This run uses the IHP SG13G2 PDK with a modified .lib file. The gates' delay, capacitance and power values were changed, so the results differ from those of the original IHP SG13G2. The other PDK files (.lef, .gds, wire RC) are unchanged.

==> src/rtl/byte_accum.sv <==
// byte_accum: sequential byte-stream accumulator.
// Operands arrive over a valid/ready handshake and are summed into a
// WIDTH-bit total one byte slice per cycle, with the inter-slice carry held
// in a flop. When the last operand of a packet has been added, the total and
// a sticky overflow flag are offered on a valid/ready output.
module byte_accum #(
  parameter int unsigned WIDTH = 16
) (
  input  logic             clk,
  input  logic             rst_n,
  input  logic             in_valid,
  output logic             in_ready,
  input  logic [7:0]       in_data,
  input  logic             in_last,
  output logic             out_valid,
  input  logic             out_ready,
  output logic [WIDTH-1:0] out_sum,
  output logic             out_ovf
);

  localparam int unsigned NBYTES = WIDTH / 8;
  localparam int unsigned KW     = (NBYTES > 1) ? $clog2(NBYTES) : 1;

  typedef enum logic [1:0] {
    S_IDLE,
    S_ADD,
    S_OUT
  } state_t;

  state_t           state_q;
  logic [WIDTH-1:0] acc_q;
  logic [WIDTH-1:0] acc_d;
  logic [KW-1:0]    k_q;
  logic             cy_q;
  logic             lst_q;
  logic             ovf_q;
  logic [7:0]       opnd_q;

  logic [7:0]       cur_slice;
  logic [7:0]       addend;
  logic [8:0]       sum9;
  logic             last_slice;

  assign in_ready   = (state_q == S_IDLE);
  assign out_valid  = (state_q == S_OUT);
  assign out_sum    = acc_q;
  assign out_ovf    = ovf_q;
  assign last_slice = (k_q == KW'(NBYTES - 1));

  // Shared 8-bit add-with-carry on slice k; the operand enters only at slice 0.
  always_comb begin
    cur_slice = '0;
    for (int unsigned i = 0; i < NBYTES; i++) begin
      if (k_q == KW'(i)) cur_slice = acc_q[i*8 +: 8];
    end
    addend = (k_q == '0) ? opnd_q : '0;
    sum9   = {1'b0, cur_slice} + {1'b0, addend} + {8'b0, cy_q};
    acc_d  = acc_q;
    for (int unsigned i = 0; i < NBYTES; i++) begin
      if (k_q == KW'(i)) acc_d[i*8 +: 8] = sum9[7:0];
    end
  end

  // Control FSM and datapath registers; every slice is visited, no early exit.
  always_ff @(posedge clk or negedge rst_n) begin
    if (!rst_n) begin
      state_q <= S_IDLE;
      acc_q   <= '0;
      k_q     <= '0;
      cy_q    <= 1'b0;
      lst_q   <= 1'b0;
      ovf_q   <= 1'b0;
      opnd_q  <= '0;
    end else begin
      case (state_q)
        S_IDLE: begin
          if (in_valid) begin
            opnd_q  <= in_data;
            lst_q   <= in_last;
            k_q     <= '0;
            cy_q    <= 1'b0;
            state_q <= S_ADD;
          end
        end
        S_ADD: begin
          acc_q <= acc_d;
          cy_q  <= sum9[8];
          if (last_slice) begin
            if (sum9[8]) ovf_q <= 1'b1;
            k_q     <= '0;
            state_q <= lst_q ? S_OUT : S_IDLE;
          end else begin
            k_q <= k_q + 1'b1;
          end
        end
        S_OUT: begin
          if (out_ready) begin
            acc_q   <= '0;
            ovf_q   <= 1'b0;
            state_q <= S_IDLE;
          end
        end
        default: state_q <= S_IDLE;
      endcase
    end
  end

endmodule
==> config.mk <==
export PLATFORM = ihp-sg13g2
export DESIGN_NAME = byte_accum
export DESIGN_NICKNAME = d
export VERILOG_FILES = /design/src/rtl/byte_accum.sv
export SDC_FILE = /design/constraint.sdc
export NUM_CORES = 1
export LEC_CHECK = 0
export ABC_CLOCK_PERIOD_IN_PS = 1600
export BUFFER_PORTS_ARGS = -buffer_cell sg13g2_buf_2
export CAP_MARGIN = 0
export CORE_MARGIN = 17
export CORE_UTILIZATION = 50
export DETAILED_ROUTE_END_ITERATION = 7
export GPL_ROUTABILITY_DRIVEN = 0
export LIB_FILES = /design/modified/sg13g2_stdcell_typ_1p20V_25C.lib
export PLACE_DENSITY_LB_ADDON = 0.25
export SYNTH_ARGS = -nofsm -noshare
export SYNTH_HDL_FRONTEND = slang
export SYNTH_SLANG_ARGS = --single-unit
==> constraint.sdc <==
create_clock -name clk -period 1.6 [get_ports clk]
set_clock_uncertainty 0.05 [all_clocks]
set_input_delay 0.4 -clock clk [delete_from_list [all_inputs] [get_ports clk]]
set_output_delay 0.4 -clock clk [all_outputs]
set_load 0.005 [all_outputs]
==> ihp-sg13g2_excerpts/config.mk <==
# Excerpt of ihp-sg13g2/config.mk
# A value set with ?= is a default, which the design's own settings replace.
export DONT_USE_CELLS += \
sg13g2_lgcp_1 \
sg13g2_sighold \
sg13g2_slgcp_1 \
sg13g2_dfrbp_2
export MIN_ROUTING_LAYER    ?= Metal2
export MAX_ROUTING_LAYER    ?= Metal5
==> ihp-sg13g2_excerpts/tech.lef <==
# Excerpt of ihp-sg13g2/lef/sg13g2_tech.lef
LAYER Metal1
  TYPE ROUTING ;
  DIRECTION HORIZONTAL ;
  PITCH 0.42 ;
  WIDTH 0.16 ;
END Metal1
LAYER Metal2
  TYPE ROUTING ;
  DIRECTION VERTICAL ;
  PITCH 0.48 ;
  WIDTH 0.20 ;
END Metal2
LAYER Metal3
  TYPE ROUTING ;
  DIRECTION HORIZONTAL ;
  PITCH 0.42 ;
  WIDTH 0.20 ;
END Metal3
LAYER Metal4
  TYPE ROUTING ;
  DIRECTION VERTICAL ;
  PITCH 0.48 ;
  WIDTH 0.20 ;
END Metal4
LAYER Metal5
  TYPE ROUTING ;
  DIRECTION HORIZONTAL ;
  PITCH 0.42 ;
  WIDTH 0.20 ;
END Metal5
# Excerpt of ihp-sg13g2/lef/sg13g2_stdcell.lef
SITE CoreSite
  CLASS CORE ;
  SIZE 0.48 BY 3.78 ;
END CoreSite
==> ihp-sg13g2_excerpts/setRC.tcl <==
# Excerpt of ihp-sg13g2/setRC.tcl
# kohm/um and pF/um, for estimates until the routed wires are extracted.
set_layer_rc -layer Metal2 -resistance 2.53519E-03 -capacitance 1.69121E-04
set_layer_rc -layer Metal3 -resistance 1.54329E-03 -capacitance 1.82832E-04
set_layer_rc -layer Metal4 -resistance 6.31424E-04 -capacitance 1.66454E-04
set_layer_rc -layer Metal5 -resistance 6.84051E-04 -capacitance 8.57431E-05
set_wire_rc -signal -resistance 2.07259E-03 -capacitance 1.73072E-04
set_wire_rc -clock -resistance 2.48603E-03 -capacitance 1.44812E-04
==> ihp-sg13g2_excerpts/modified/cells.lib <==
/* modified .lib: these are not the original PDK's values */
/* An excerpt, not the whole library; the values are the modified ones that the flow read. Cells:
   for some kinds of gate, the type with the most total area after synthesis (run 1). Some cells of
   the worst setup path after layout (run 1) are included. Some of that path's arcs have their delay
   table, with only the index points near the path's slews and loads. Where several tables fit an
   arc's edges, the slowest sets its delay; tables that set no delay on this path are left out.
   Further tables are examples, with their first few index points only. Everything else is left out.
   */
/* /design/modified/sg13g2_stdcell_typ_1p20V_25C.lib (modified) */
library (sg13g2_stdcell_typ_1p20V_25C) {
  delay_model : table_lookup;
  capacitive_load_unit (1,pf);
  leakage_power_unit : "1pW";
  time_unit : "1ns";
  voltage_unit : "1V";
  input_threshold_pct_fall : 50;
  input_threshold_pct_rise : 50;
  nom_voltage : 1.2;
  output_threshold_pct_fall : 50;
  output_threshold_pct_rise : 50;
  slew_lower_threshold_pct_fall : 20;
  slew_lower_threshold_pct_rise : 20;
  slew_upper_threshold_pct_fall : 80;
  slew_upper_threshold_pct_rise : 80;
  power_lut_template (POWER_7x7ds1) {
    variable_1 : input_transition_time;
    variable_2 : total_output_net_capacitance;
  }
  lu_table_template (TIMING_DELAY_7x7ds1) {
    variable_1 : input_net_transition;
    variable_2 : total_output_net_capacitance;
  }
  power_lut_template (passive_POWER_7x1ds1) {
    variable_1 : input_transition_time;
  }
  cell (sg13g2_a21oi_1) {
    area : 9.072;
    cell_leakage_power : 66.3967;
    pin (Y) {
      direction : "output";
      function : "!((A1*A2)+B1)";
    }
    pin (A1) {
      direction : "input";
      capacitance : 0.00313448;
    }
    pin (A2) {
      direction : "input";
      capacitance : 0.00317147;
    }
    pin (B1) {
      direction : "input";
      capacitance : 0.00299342;
    }
  }
  cell (sg13g2_a221oi_1) {
    area : 14.5152;
    pin (Y) {
      direction : "output";
      function : "!((A1*A2)+(B1*B2)+C1)";
      timing () {
        related_pin : "B1";
        timing_sense : negative_unate;
        timing_type : combinational;
        when : "(A1 * !A2 * B2 * !C1)";
        cell_rise (TIMING_DELAY_7x7ds1) {
          index_1 ("0.0186, 0.0966");
          index_2 ("0.001, 0.0234");
          values ( \
            "0.0954356, 0.296232", \
            "0.122105, 0.32595" \
          );
        }
      }
    }
    pin (A1) {
      direction : "input";
      capacitance : 0.00308521;
    }
    pin (A2) {
      direction : "input";
      capacitance : 0.00312257;
    }
    pin (B1) {
      direction : "input";
      capacitance : 0.00304151;
    }
    pin (B2) {
      direction : "input";
      capacitance : 0.00314141;
    }
    pin (C1) {
      direction : "input";
      capacitance : 0.00297014;
    }
  }
  cell (sg13g2_and2_1) {
    area : 9.072;
    cell_leakage_power : 64.6767;
    pin (X) {
      direction : "output";
      function : "(A*B)";
    }
    pin (A) {
      direction : "input";
      capacitance : 0.00305107;
    }
    pin (B) {
      direction : "input";
      capacitance : 0.00304334;
    }
  }
  cell (sg13g2_and3_1) {
    area : 12.7008;
    pin (X) {
      direction : "output";
      function : "(A*B*C)";
      timing () {
        related_pin : "C";
        timing_sense : positive_unate;
        timing_type : combinational;
        cell_fall (TIMING_DELAY_7x7ds1) {
          index_1 ("0.0966, 0.174");
          index_2 ("0.001, 0.0234");
          values ( \
            "0.13127, 0.20374", \
            "0.16308, 0.237227" \
          );
        }
      }
    }
    pin (A) {
      direction : "input";
      capacitance : 0.00304286;
    }
    pin (B) {
      direction : "input";
      capacitance : 0.00301729;
    }
    pin (C) {
      direction : "input";
      capacitance : 0.00302698;
    }
  }
  cell (sg13g2_buf_2) {
    area : 9.072;
    pin (X) {
      direction : "output";
      function : "A";
      timing () {
        related_pin : "A";
        timing_sense : positive_unate;
        timing_type : combinational;
        cell_rise (TIMING_DELAY_7x7ds1) {
          index_1 ("0.0186, 0.0966, 0.174, 0.3294");
          index_2 ("0.001, 0.0468");
          values ( \
            "0.0616751, 0.138822", \
            "0.102859, 0.181195", \
            "0.129506, 0.209472", \
            "0.168071, 0.252689" \
          );
        }
      }
    }
    pin (A) {
      direction : "input";
      capacitance : 0.00327407;
    }
  }
  cell (sg13g2_buf_8) {
    area : 23.5872;
    cell_leakage_power : 450.249;
    pin (X) {
      direction : "output";
      function : "A";
    }
    pin (A) {
      direction : "input";
      capacitance : 0.0107072;
    }
  }
  cell (sg13g2_dfrbpq_1) {
    area : 48.9888;
    cell_leakage_power : 372.677;
    pin (Q) {
      direction : "output";
      function : "IQ";
    }
    pin (CLK) {
      direction : "input";
      capacitance : 0.00301895;
      internal_power () {
        rise_power (passive_POWER_7x1ds1) {
          index_1 ("0.0186, 0.0966, 0.174");
          values ( \
            "0.0178958, 0.01727, 0.0173128" \
          );
        }
      }
    }
    pin (D) {
      direction : "input";
      capacitance : 0.00154739;
    }
    pin (RESET_B) {
      direction : "input";
      capacitance : 0.00554446;
    }
    ff (IQ,IQN) {
      clear : "RESET_B'";
      clocked_on : "CLK";
      next_state : "D";
    }
  }
  cell (sg13g2_dfrbpq_2) {
    area : 50.8032;
    pin (Q) {
      direction : "output";
      function : "IQ";
      timing () {
        related_pin : "CLK";
        timing_sense : non_unate;
        timing_type : rising_edge;
        cell_rise (TIMING_DELAY_7x7ds1) {
          index_1 ("0.0186, 0.0966");
          index_2 ("0.001, 0.0468, 0.078");
          values ( \
            "0.194276, 0.277524, 0.328053", \
            "0.237832, 0.321071, 0.371561" \
          );
        }
      }
    }
    pin (CLK) {
      direction : "input";
      capacitance : 0.00302918;
    }
    pin (D) {
      direction : "input";
      capacitance : 0.00155138;
    }
    pin (RESET_B) {
      direction : "input";
      capacitance : 0.00559248;
    }
    ff (IQ,IQN) {
      clear : "RESET_B'";
      clocked_on : "CLK";
      next_state : "D";
    }
  }
  cell (sg13g2_inv_1) {
    area : 5.4432;
    cell_leakage_power : 30.8716;
    pin (Y) {
      direction : "output";
      function : "!(A)";
      timing () {
        related_pin : "A";
        timing_sense : negative_unate;
        timing_type : combinational;
        cell_rise (TIMING_DELAY_7x7ds1) {
          index_1 ("0.0186, 0.0966");
          index_2 ("0.001, 0.0234");
          values ( \
            "0.0166574, 0.0687665", \
            "0.0322651, 0.103177" \
          );
        }
      }
    }
    pin (A) {
      direction : "input";
      capacitance : 0.00266673;
    }
  }
  cell (sg13g2_mux2_1) {
    area : 18.144;
    cell_leakage_power : 133.023;
    pin (X) {
      direction : "output";
      function : "(!S*A0)+(S*A1)";
      timing () {
        related_pin : "A0";
        timing_sense : positive_unate;
        timing_type : combinational;
        cell_rise (TIMING_DELAY_7x7ds1) {
          index_1 ("0.0186, 0.0966, 0.174");
          index_2 ("0.001, 0.0234");
          values ( \
            "0.0567666, 0.107509", \
            "0.0822841, 0.133266", \
            "0.0996486, 0.151272" \
          );
        }
      }
      internal_power () {
        related_pin : "S";
        rise_power (POWER_7x7ds1) {
          index_1 ("0.0186, 0.0966");
          index_2 ("0.001, 0.0234");
          values ( \
            "0.0119813, 0.0124837", \
            "0.0118608, 0.0123377" \
          );
        }
      }
    }
    pin (A0) {
      direction : "input";
      capacitance : 0.00322544;
    }
    pin (A1) {
      direction : "input";
      capacitance : 0.00334615;
    }
    pin (S) {
      direction : "input";
      capacitance : 0.00585836;
    }
  }
  cell (sg13g2_nand2_1) {
    area : 7.2576;
    cell_leakage_power : 46.31;
    pin (Y) {
      direction : "output";
      function : "!(A*B)";
      timing () {
        related_pin : "A";
        timing_sense : negative_unate;
        timing_type : combinational;
        cell_rise (TIMING_DELAY_7x7ds1) {
          index_1 ("0.0186, 0.0966, 0.174");
          index_2 ("0.001, 0.0234, 0.039");
          values ( \
            "0.01772, 0.067751, 0.101475", \
            "0.0340904, 0.10102, 0.135947", \
            "0.0422599, 0.12738, 0.166479" \
          );
        }
      }
    }
    pin (A) {
      direction : "input";
      capacitance : 0.00389601;
    }
    pin (B) {
      direction : "input";
      capacitance : 0.00402046;
    }
  }
  cell (sg13g2_nor2_1) {
    area : 7.2576;
    cell_leakage_power : 30.6817;
    pin (Y) {
      direction : "output";
      function : "!(A+B)";
    }
    pin (A) {
      direction : "input";
      capacitance : 0.00334475;
    }
    pin (B) {
      direction : "input";
      capacitance : 0.00321097;
    }
  }
  cell (sg13g2_nor2b_1) {
    area : 9.072;
    pin (Y) {
      direction : "output";
      function : "!(A+!B_N)";
      timing () {
        related_pin : "A";
        timing_sense : negative_unate;
        timing_type : combinational;
        cell_fall (TIMING_DELAY_7x7ds1) {
          index_1 ("0.0186, 0.0966");
          index_2 ("0.001, 0.0234");
          values ( \
            "0.0174919, 0.05897", \
            "0.0344634, 0.0958304" \
          );
        }
      }
    }
    pin (A) {
      direction : "input";
      capacitance : 0.00321583;
    }
    pin (B_N) {
      direction : "input";
      capacitance : 0.00249252;
    }
  }
  cell (sg13g2_o21ai_1) {
    area : 9.072;
    cell_leakage_power : 91.1808;
    pin (Y) {
      direction : "output";
      function : "!((A1+A2)*B1)";
      timing () {
        related_pin : "A1";
        timing_sense : negative_unate;
        timing_type : combinational;
        cell_fall (TIMING_DELAY_7x7ds1) {
          index_1 ("0.0186, 0.0966");
          index_2 ("0.001, 0.0234, 0.039");
          values ( \
            "0.0426353, 0.130073, 0.189608", \
            "0.0673552, 0.162431, 0.222396" \
          );
        }
      }
      internal_power () {
        related_pin : "B1";
        rise_power (POWER_7x7ds1) {
          index_1 ("0.0186, 0.0966, 0.174");
          index_2 ("0.001, 0.0234, 0.039");
          values ( \
            "0.00163983, 0.00213711, 0.00212973", \
            "0.00149133, 0.00190857, 0.0019463", \
            "0.0016349, 0.0017685, 0.00190053" \
          );
        }
      }
    }
    pin (A1) {
      direction : "input";
      capacitance : 0.00384357;
    }
    pin (A2) {
      direction : "input";
      capacitance : 0.00380828;
    }
    pin (B1) {
      direction : "input";
      capacitance : 0.00365898;
    }
  }
  cell (sg13g2_or2_1) {
    area : 9.072;
    cell_leakage_power : 81.5754;
    pin (X) {
      direction : "output";
      function : "(A+B)";
      timing () {
        related_pin : "A";
        timing_sense : positive_unate;
        timing_type : combinational;
        cell_rise (TIMING_DELAY_7x7ds1) {
          index_1 ("0.0186, 0.0966");
          index_2 ("0.001, 0.0234");
          values ( \
            "0.0614397, 0.133352", \
            "0.101948, 0.174431" \
          );
        }
      }
    }
    pin (A) {
      direction : "input";
      capacitance : 0.00343156;
    }
    pin (B) {
      direction : "input";
      capacitance : 0.003193;
    }
  }
  cell (sg13g2_xnor2_1) {
    area : 14.5152;
    cell_leakage_power : 109.07;
    pin (Y) {
      direction : "output";
      function : "!(A^B)";
      timing () {
        related_pin : "A";
        timing_sense : non_unate;
        timing_type : combinational;
        cell_rise (TIMING_DELAY_7x7ds1) {
          index_1 ("0.0186, 0.0966");
          index_2 ("0.001, 0.0234, 0.039");
          values ( \
            "0.0679951, 0.233019, 0.345434", \
            "0.102422, 0.273229, 0.386099" \
          );
        }
      }
    }
    pin (A) {
      direction : "input";
      capacitance : 0.0053407;
    }
    pin (B) {
      direction : "input";
      capacitance : 0.00483389;
    }
  }
}
(results with the modified .lib)
* Word level (Yosys, flattened, before mapping)
Index checks and enable logic that the tools add are counted.
** Storage, ports and cells
- Output and inout bits :: 19
- Bits in read-only memories :: 0
- Memories :: 0
- Logic and storage cells :: 46
- Bits in registers :: 30
- Memory bits (writable) :: 0
- Input port bits :: 13
- Latch bits :: 0
** Cells by class
- Reduce and logical (&&, ||, !) cells :: 9
- Magnitude comparators :: 0
- $add $sub $neg :: 3
- Bitwise operators :: 0
- $mul :: 0
- Divide/modulo/power cells :: 0
- Muxes and demuxes :: 19
- Shift operators :: 0
- Equality and inequality tests :: 7
** Operators by type and width (number)
- 8-bit 2-to-1 mux :: 4
- 16-bit case mux with 2 select lines :: 1
- 16-bit 2-to-1 mux :: 1
- 8-bit by 8-bit adder with 9-bit output :: 1
- 9-bit by 1-bit adder with 9-bit output :: 1
- 3-bit AND reduction :: 3
- 2-bit 2-to-1 mux :: 4
- 2-bit inequality test, second input constant :: 4
- 1-bit case mux with 2 select lines :: 3
- 2-bit case mux with 3 select lines :: 1
- 1-bit 2-to-1 mux :: 5
- 2-bit AND reduction :: 2
- 4-bit AND reduction :: 1
- 2-bit nonzero test :: 2
- 2-bit by 1-bit == test with 1-bit output, second input constant :: 1
- 2-bit == test, second input constant :: 1
- 2-bit zero test :: 1
- 2-bit by 1-bit inequality test with 1-bit output, second input constant :: 1
- 1-bit adder, second input constant :: 1

* Longest topological paths before layout
Gate-level depths: netlist (run 1).
- Depth in word-level cells :: 6
- Gate-level depth with buffers :: 9
- Mapped depth without buffers :: 7

* Worst setup path after synthesis (run 1)
Ideal clock, no wire load.
- Path type :: register to register
- From :: register acc_q[2], in the netlist out_sum[2]
- To :: register acc_q[7], in the netlist out_sum[7]
- Period minus slack after synthesis :: 1.558 ns
- Required time :: 1.412 ns
- Data arrival time :: 1.370 ns
- Setup time :: 0.138 ns
- Slack :: 0.042 ns
- Cell stages (with the launch flop) :: 8
- Path buffers :: 0
- Path through :: dfrbpq_1 > xor2_1 > nand3_1 > a221oi_1 > a221oi_1 > xor2_1 > a21o_1 > a21o_1
** Between the ends
- Word-level cells in the longest chain between the ends :: 5
** Ends and longest elaborated chain
- start: declaration :: line 31 : logic [WIDTH-1:0] acc_q;
- start signal: assignment :: line 68 : acc_q <= '0;
- start signal: assignment :: line 86 : acc_q <= acc_d;
- start signal: assignment :: line 98 : acc_q <= '0;
- 8-bit 2-to-1 mux :: line 54 : if (k_q == KW'(i)) cur_slice = acc_q[i*8 +: 8];
- 8-bit by 8-bit adder with 9-bit output :: line 57 : sum9 = {1'b0, cur_slice} + {1'b0, addend} + {8'b0, cy_q};
- 9-bit by 1-bit adder with 9-bit output :: line 57
- 8-bit 2-to-1 mux :: line 60 : if (k_q == KW'(i)) acc_d[i*8 +: 8] = sum9[7:0];
- 16-bit case mux with 2 select lines :: line 75 : case (state_q)
No other way between the ends. The select of a mux whose other input is x is not followed.
A chain may end at the register's enable or synchronous reset.

* Final worst setup path (run 1)
- From :: register k_q
- To :: register acc_q[5], in the netlist out_sum[5]
** Between the ends
- Word-level cells in the longest chain between the ends :: 5
- Elaborated cells between the ends (all ways) :: 8
- Those cells by class :: 2 x add/sub; 1 x eq/ne; 4 x mux; 1 x reduce/logical
** Ends and longest elaborated chain
- start: declaration :: line 33 : logic [KW-1:0] k_q;
- start signal: assignment :: line 93 : k_q <= k_q + 1'b1;
- 8-bit 2-to-1 mux (on tied branches) :: line 54, 56
- 8-bit by 8-bit adder with 9-bit output :: line 57
- 9-bit by 1-bit adder with 9-bit output :: line 57
- 8-bit 2-to-1 mux :: line 60
- 16-bit case mux with 2 select lines :: line 75
Parallel ways exist; a longest one is shown, timed or not. The select of a mux whose other input is x is not followed.

* Use of the excerpt's cells after synthesis (run 1)
** Instances and area
- dfrbpq_1 :: number 30, area of all instances 1469.7 µm²
- mux2_1 :: number 19, area of all instances 344.7 µm²
- o21ai_1 :: number 14, area of all instances 127.0 µm²
- a21oi_1 :: number 12, area of all instances 108.9 µm²
- nand2_1 :: number 13, area of all instances 94.3 µm²
- a221oi_1 :: number 6, area of all instances 87.1 µm²
- nor2_1 :: number 12, area of all instances 87.1 µm²
- xnor2_1 :: number 6, area of all instances 87.1 µm²
- and2_1 :: number 8, area of all instances 72.6 µm²
- and3_1 :: number 5, area of all instances 63.5 µm²
- buf_8 :: number 2, area of all instances 47.2 µm²
- nor2b_1 :: number 5, area of all instances 45.4 µm²
- inv_1 :: number 7, area of all instances 38.1 µm²
- or2_1 :: number 2, area of all instances 18.1 µm²
- types not in the excerpt (14) :: number 37, area of all instances 426.3 µm²
- all cells :: number 178, area of all instances 3117.1 µm²

* Worst setup path after layout (run 1), arc by arc
With extracted wires. A load is pins plus wire; the timer also models wire resistance, so a delay can differ from the table's value at that load.
** Start of the path
- Path type :: register to register
- Clock arrival at the launching flip-flop :: 0.2601 ns
** Arcs
- dfrbpq_2 :: timing arc CLK->Q, edges rise->rise, wire delay to the input 0.0000 ns, slew at the input 0.0440 ns, load capacitance 0.0259 pF, cell delay 0.2535 ns
- buf_2 :: timing arc A->X, edges rise->rise, wire delay to the input 0.0001 ns, slew at the input 0.0742 ns, load capacitance 0.0186 pF, cell delay 0.1210 ns
- and3_1 :: timing arc A->X, edges rise->rise, wire delay to the input 0.0001 ns, slew at the input 0.0544 ns, load capacitance 0.0094 pF, cell delay 0.1623 ns
- nor2b_1 :: timing arc A->Y, edges rise->fall, wire delay to the input 0.0002 ns, slew at the input 0.0680 ns, load capacitance 0.0042 pF, cell delay 0.0359 ns
- a221oi_1 :: timing arc B1->Y, edges fall->rise, wire delay to the input 0.0000 ns, slew at the input 0.0234 ns, load capacitance 0.0112 pF, cell delay 0.1889 ns
- buf_2 :: timing arc A->X, edges rise->rise, wire delay to the input 0.0001 ns, slew at the input 0.2014 ns, load capacitance 0.0123 pF, cell delay 0.1562 ns
- o21ai_1 :: timing arc A1->Y, edges rise->fall, wire delay to the input 0.0001 ns, slew at the input 0.0471 ns, load capacitance 0.0192 pF, cell delay 0.1248 ns
- and3_1 :: timing arc C->X, edges fall->fall, wire delay to the input 0.0001 ns, slew at the input 0.1172 ns, load capacitance 0.0074 pF, cell delay 0.1605 ns
- nor3_2 :: timing arc B->Y, edges fall->rise, wire delay to the input 0.0001 ns, slew at the input 0.0446 ns, load capacitance 0.0103 pF, cell delay 0.0916 ns
- mux2_1 :: timing arc A0->X, edges rise->rise, wire delay to the input 0.0001 ns, slew at the input 0.0848 ns, load capacitance 0.0030 pF, cell delay 0.0830 ns
** End of the path
- Data arrival time :: 1.6388 ns
- Required time :: 1.6771 ns
- Slack :: 0.0383 ns

(results with the modified .lib)
==> metrics, run 1 <==
grt ovf 0; Final min period 1.56 ns; # rows 20; worst setup path start k_q$_DFFE_PN0P_; Power Total 5570 µW; diode count 0; I/O pins 32; Die ar. roughly 13000 µm²; placed cell count around 230; cells along the critical path buf_2 > and3_1 > nor2b_1 > a221oi_1 > buf_2 > o21ai_1 > and3_1 > nor3_2 > mux2_1; clock latency on the worst-skew pair 0.26 ns; commonest non-fill, non-tap cell in the layout buf_2; run status finished, final reports clean; max-fanout violation count 0; Worst EP arrival 1.64 ns; CP top delay family simple AND/OR/NAND/NOR gates; post-synthesis sequential area ratio 47.1%; post-synth top area cell dfrbpq_1; crit-path max cell delay 0.25 ns; all-layer global routing usage 6.94%; Max-slew headroom 88.7%; worst hold path type in2reg; die height 113 µm; Pwr Density 1510 nW/µm²; CP required 1.68 ns; vias in the first global route 1483; DR vias 1498; number of routed nets with antenna violations 0; Ys Warns 1; crit end category register; commonest non-fill, non-tap cells in the layout 36 x buf_2, 25 x dfrbpq_1, 20 x buf_1; WL final 6190 µm; WS Path Type reg2reg; initial antenna violation count 0; Worst Path Max Fanout 5; Reg2Reg Launch Point k_q$_DFFE_PN0P_; post-synthesis register bit count 30; Fin Setup TNS 0 ns; Hold Vio Cnt, Final 0; Fmax 0.640 GHz; Synth area leaders dfrbpq_1 47%, mux2_1 11%, o21ai_1 4.1%, a21oi_1 3.5%, nand2_1 3.0%; DP HPWL 4740 µm; CTS Root Cell buf_4; CP Buf/Inv Count 2; utilization after layout 62.3%; share of cells above drive strength 1 24.6%; # DRC 0; core region area 5910 µm²; TritonCTS clock tree done; Num CTS Buffers 9; port bufs 31; Vias/cell 6.24; Area growth, synth to finish 18.3%; top cell type's share of synthesized area 47.1%; sinks on the clock net 30; DR WL/cell 25.8 µm; RSZ-0062 raised after global routing true; Worst VDD drop a little over 0.01 V; Main synth FF type dfrbpq_1; fin. max-slew vios 0; LEAKAGE approximately 0.11 µW; Iter 0 DRT Violations roughly 110; Min Hold Slack ~0.26 ns; max cap viols 0; first-pass GRT wire length 9400 µm; buffer depth of the longest clock path 2; Metal2 wire length 3230 µm; Tcrit/Tclk final 97.6%; H-tree depth 3; Worst Tran Pin Value 0.283 ns; Clock transition at path regs 0.04 ns; n_taps 0; fin nets roughly 250; Synth Instances roughly 180; library cells used by synthesis 28; DIE WIDTH 113 µm; hold buffers post-CTS 0; Initial Utilization 52.7%; fin cells 240; largest net degree at the start of global routing 9; synthesized cell area 3120 µm²; Post-Syn Area per Cell 17.5 µm²; Startpoint Class register; Worst path slowest cell dfrbpq_2; DRT Pass-1 Iters 4; WL Metal3 2720 µm; Metal4 Wirelength roughly 240 µm; hold path startpoint in_last; Synthesized Nets approximately 190; Final setup viols 0
-- worst paths after layout --
kind,slack [ns],depth (start not counted),to
min in group asynchronous,0.35,1,opnd_q[7]$_DFFE_PN0P_
hold / removal,0.26,2,lst_q$_DFFE_PN0P_
setup / recovery,0.04,9,out_sum[5]$_DFFE_PN0P_
max in group asynchronous,0.77,2,opnd_q[1]$_DFFE_PN0P_
setup reg to reg,0.04,9,out_sum[5]$_DFFE_PN0P_
hold reg to reg,0.28,1,lst_q$_DFFE_PN0P_
-- per-layer routing --
layer   global-route usage [%]  share of wire [%]  up-vias
Metal5                       0                  0        -
Metal1                       -                  -      780
Metal3                    11.0                 44       43
Metal2                    17.6                 52      675
Metal4                       0                3.9        0
-- per-stage QoR --
stage / instance area (µm²) / setup WS [ns]
floorplan: 3120 / 0.0416
global placement: 3480 / 0.0632
detailed placement: 3480 / -0.00411
CTS: 3630 / 0.00161
global route: 3690 / -0.0629
finish: 3690 / 0.0383
-- report_power, final --
group          internal (µW)  switching [µW]  total [µW]
logic                   1290             936        2230
clock network            347             193         541
registers               2520             278        2800
total                   4160            1410        5570
-- cell usage after synthesis (all sizes together) (6+ instances only) --
library cell	n
dfrbpq	30
xnor2	6
xor2	6
o21ai	14
inv	9
nor2	12
nor3	6
a221oi	6
nand2	13
nand3	6
and2	8
mux2	21
a21oi	13
-- logic make-up after synthesis --
| kind of cell | after synthesis | synth area share, % |
|---|---|---|
| buffers and inverters | 13 | 3.90 |
| multiplexers | 21 | 12.3 |
| XOR/XNOR | 12 | 5.59 |
| flip-flops | 30 | 47.1 |
| AND/OR/NAND/NOR | 63 | 17.8 |
| AO/OA/AOI/OAI | 39 | 13.2 |
-- state kept, by name, indices dropped and copies added, names as in the netlist --
name,count
cy_q,1
k_q,1
lst_q,1
opnd_q,8
out_ovf,1
out_sum,16
state_q,2
-- worst register-to-register path: stages, from the launching register on --
cell and delay [ns]:
dfrbpq_2 0.25, buf_2 0.12, and3_1 0.16, nor2b_1 0.04
a221oi_1 0.19, buf_2 0.16, o21ai_1 0.12, and3_1 0.16
nor3_2 0.09, mux2_1 0.08
-- what timing repair did --
item | CTS | global route
setup buffers | 0 | 4
resized for setup | 2 | 8
setup endpoints to repair | 3 | 11
pin swaps | 0 | 8
-- cell type report --
cell class | instances | area [µm²]
fill | 310 | 2230
timing repair buffer | 55 | 468
clock buffer | 11 | 149
inverter | 9 | 52.6
multi-input combinational | 135 | 1540
sequential | 30 | 1480
No activity file was read; power rests on OpenSTA's default activity.
==> run 2, diff against run 1 <==
--- a/config.mk
+++ b/config.mk
@@ -5,7 +5,7 @@
 export SDC_FILE = /design/constraint.sdc
 export NUM_CORES = 1
 export LEC_CHECK = 0
-export ABC_CLOCK_PERIOD_IN_PS = 1600
+export ABC_CLOCK_PERIOD_IN_PS = 1500
 export BUFFER_PORTS_ARGS = -buffer_cell sg13g2_buf_2
 export CAP_MARGIN = 0
 export CORE_MARGIN = 17
==> constraint.sdc (replaced) <==
create_clock -name clk -period 1.5 [get_ports clk]
set_clock_uncertainty 0.05 [all_clocks]
set_input_delay 0.375 -clock clk [delete_from_list [all_inputs] [get_ports clk]]
set_output_delay 0.375 -clock clk [all_outputs]
set_load 0.005 [all_outputs]
(results with the modified .lib)
==> metrics, run 2 (synthesized netlist as in run 1, its figures left out) <==
run status complete, but fails checks; failing checks negative setup slack; H-tree depth 3 (unchanged); Tcrit/Tclk final 103% (+5.5 points); Hold Vio Cnt, Final 0 (unchanged); clock latency on the worst-skew pair 0.26 ns (about the same); CTS Root Cell buf_4; Metal2 wire length 3410 µm (+5.7%); crit-path max cell delay 0.28 ns (+0.03 ns); all-layer global routing usage 7.21% (+0.27 points); Worst Path Max Fanout 5 (unchanged); Iter 0 DRT Violations 66 (-41%); Metal2 GRT Util 20.0% (+2.5 points); commonest non-fill, non-tap cells in the layout 41 x buf_2, 29 x buf_1, 27 x dfrbpq_1; commonest non-fill, non-tap cell in the layout buf_2; Area growth, synth to finish 24.2%; Worst Tran Pin Value 0.296 ns (+0.0127 ns); port bufs 31 (unchanged); DP HPWL 4900 µm (+3.2%); cells along the critical path xor2_1 > a21oi_1 > nor4_1 > a221oi_1 > xor2_1 > a21o_1 > a21o_1; vias in the first global route 1571 (+5.9%); diode count 0 (unchanged); Metal4 Wirelength 286 µm (+18%); Metal3 usage 9.99% (-0.98 points); Num CTS Buffers 9 (unchanged); TritonCTS clock tree done; initial antenna violation count 0 (unchanged); worst hold path type in2reg; I/O pins 32 (unchanged); Fmax 0.646 GHz (+0.96%); share of cells above drive strength 1 25.4% (+0.80 points); RSZ-0062 raised after global routing true; Final Worst Setup Slack -0.0469 ns (-0.0852 ns); Startpoint Class register; Place WS -0.0585 ns (-0.0544 ns); buffer depth of the longest clock path 2 (unchanged); Metal4 usage 0.0757% (+0.076 points); DR WL/cell 24.2 µm (-6.4%); max cap viols 0 (unchanged); DIE WIDTH 113 µm (unchanged); DRT Pass-1 Iters 4 (unchanged); Vias/cell 5.98 (-4.2%); # DRC 0 (unchanged); Worst path slowest cell dfrbpq_1; Largest register FFs 16 (unchanged); fin nets 268 (+5.9%); fin. max-slew vios 0 (unchanged); Initial Utilization 52.7% (unchanged); core region area 5910 µm² (unchanged); max-fanout violation count 0 (unchanged); first-pass GRT wire length 9990 µm (+6.2%); Die ar. 12800 µm² (unchanged); crit end category register; Clock transition at path regs 0.05 ns (about the same); Max-slew headroom 88.2% (-0.50 points); largest net degree at the start of global routing 9 (unchanged); Final setup viols 2 (+2); n_taps 0 (unchanged); layer with the highest usage Metal2; Final min period 1.55 ns (-0.0148 ns); # rows 20 (unchanged); CP required 1.57 ns (-0.11 ns); DR vias 1554 (+3.7%); Worst EP arrival 1.62 ns (-0.02 ns); sinks on the clock net 30 (unchanged); Min Hold Slack 0.241 ns (-0.0209 ns); WS Path Type reg2reg; WL Metal3 2590 µm (-5.1%); WL final 6280 µm (+1.5%); die height 113 µm (unchanged); grt ovf 0 (unchanged); number of routed nets with antenna violations 0 (unchanged)
==> run 2: cell types whose count changed in the layout (fill, tap and decap cells not counted), sizes merged <==
cell,change
buf,+15
inv,+5
==> run 2: cell type report <==
class	count	area [µm²]
Sequential cell	30	1480
Clock buffer	11	149
Timing Repair Buffer	70	611
Inverter	9	52.6
Fill cell	314	2040
Clock inverter	5	27.2
Multi-Input combinational cell	135	1560
==> run 2: path summary, 6_finish.rpt <==
path	cells after the start	to	slack, ns	from
min reg2reg	2	state_q[1]$_DFFE_PN0P_	0.28	lst_q$_DFFE_PN0P_
min in group asynchronous	2	cy_q$_DFFE_PN0P_	0.48	rst_n
max reg2reg	7	out_sum[7]$_DFFE_PN0P_	-0.05	out_sum[4]$_DFFE_PN0P_
max	7	out_sum[7]$_DFFE_PN0P_	-0.05	out_sum[4]$_DFFE_PN0P_
max in group asynchronous	2	out_sum[2]$_DFFE_PN0P_	0.72	rst_n
min	2	opnd_q[0]$_DFFE_PN0P_	0.24	in_data[0]
==> run 2: what timing repair did <==
item,CTS,global route
pin swaps,4,10
resized for setup,5,6
setup buffers,3,6
hold buffers,0,0
hold endpoints to repair,0,0
setup endpoints to repair,7,11
==> run 2: stage by stage <==
step	util (%)	instance area, µm²	cells	setup TNS, ns
final	65.5	3870	260	-0.0673
after global routing	65.5	3870	260	-0.895
after CTS	64.4	3810	254	-0.120
after detailed placement	60.7	3590	235	-0.127
after global placement	60.7	3590	235	0
after floorplan	-	3120	178	-0.0438
==> run 2: per-layer routing <==
metal	up-vias	part of all wire, %
Metal1	809	-
Metal2	687	54
Metal3	58	41
Metal4	0	4.6
Metal5	-	0
==> run 2: worst max-delay path, delay by kind of cell, from the launching register on <==
family / cells / cell delay, ns
AND/OR/NAND/NOR: 1 / 0.05
XOR/XNOR: 2 / 0.40
AO/OA/AOI/OAI: 4 / 0.62
flip-flops: 1 / 0.28
Power of run 2 is not shown: default switching activity piles up to over one toggle a cycle in this logic, so the estimate is an artifact.
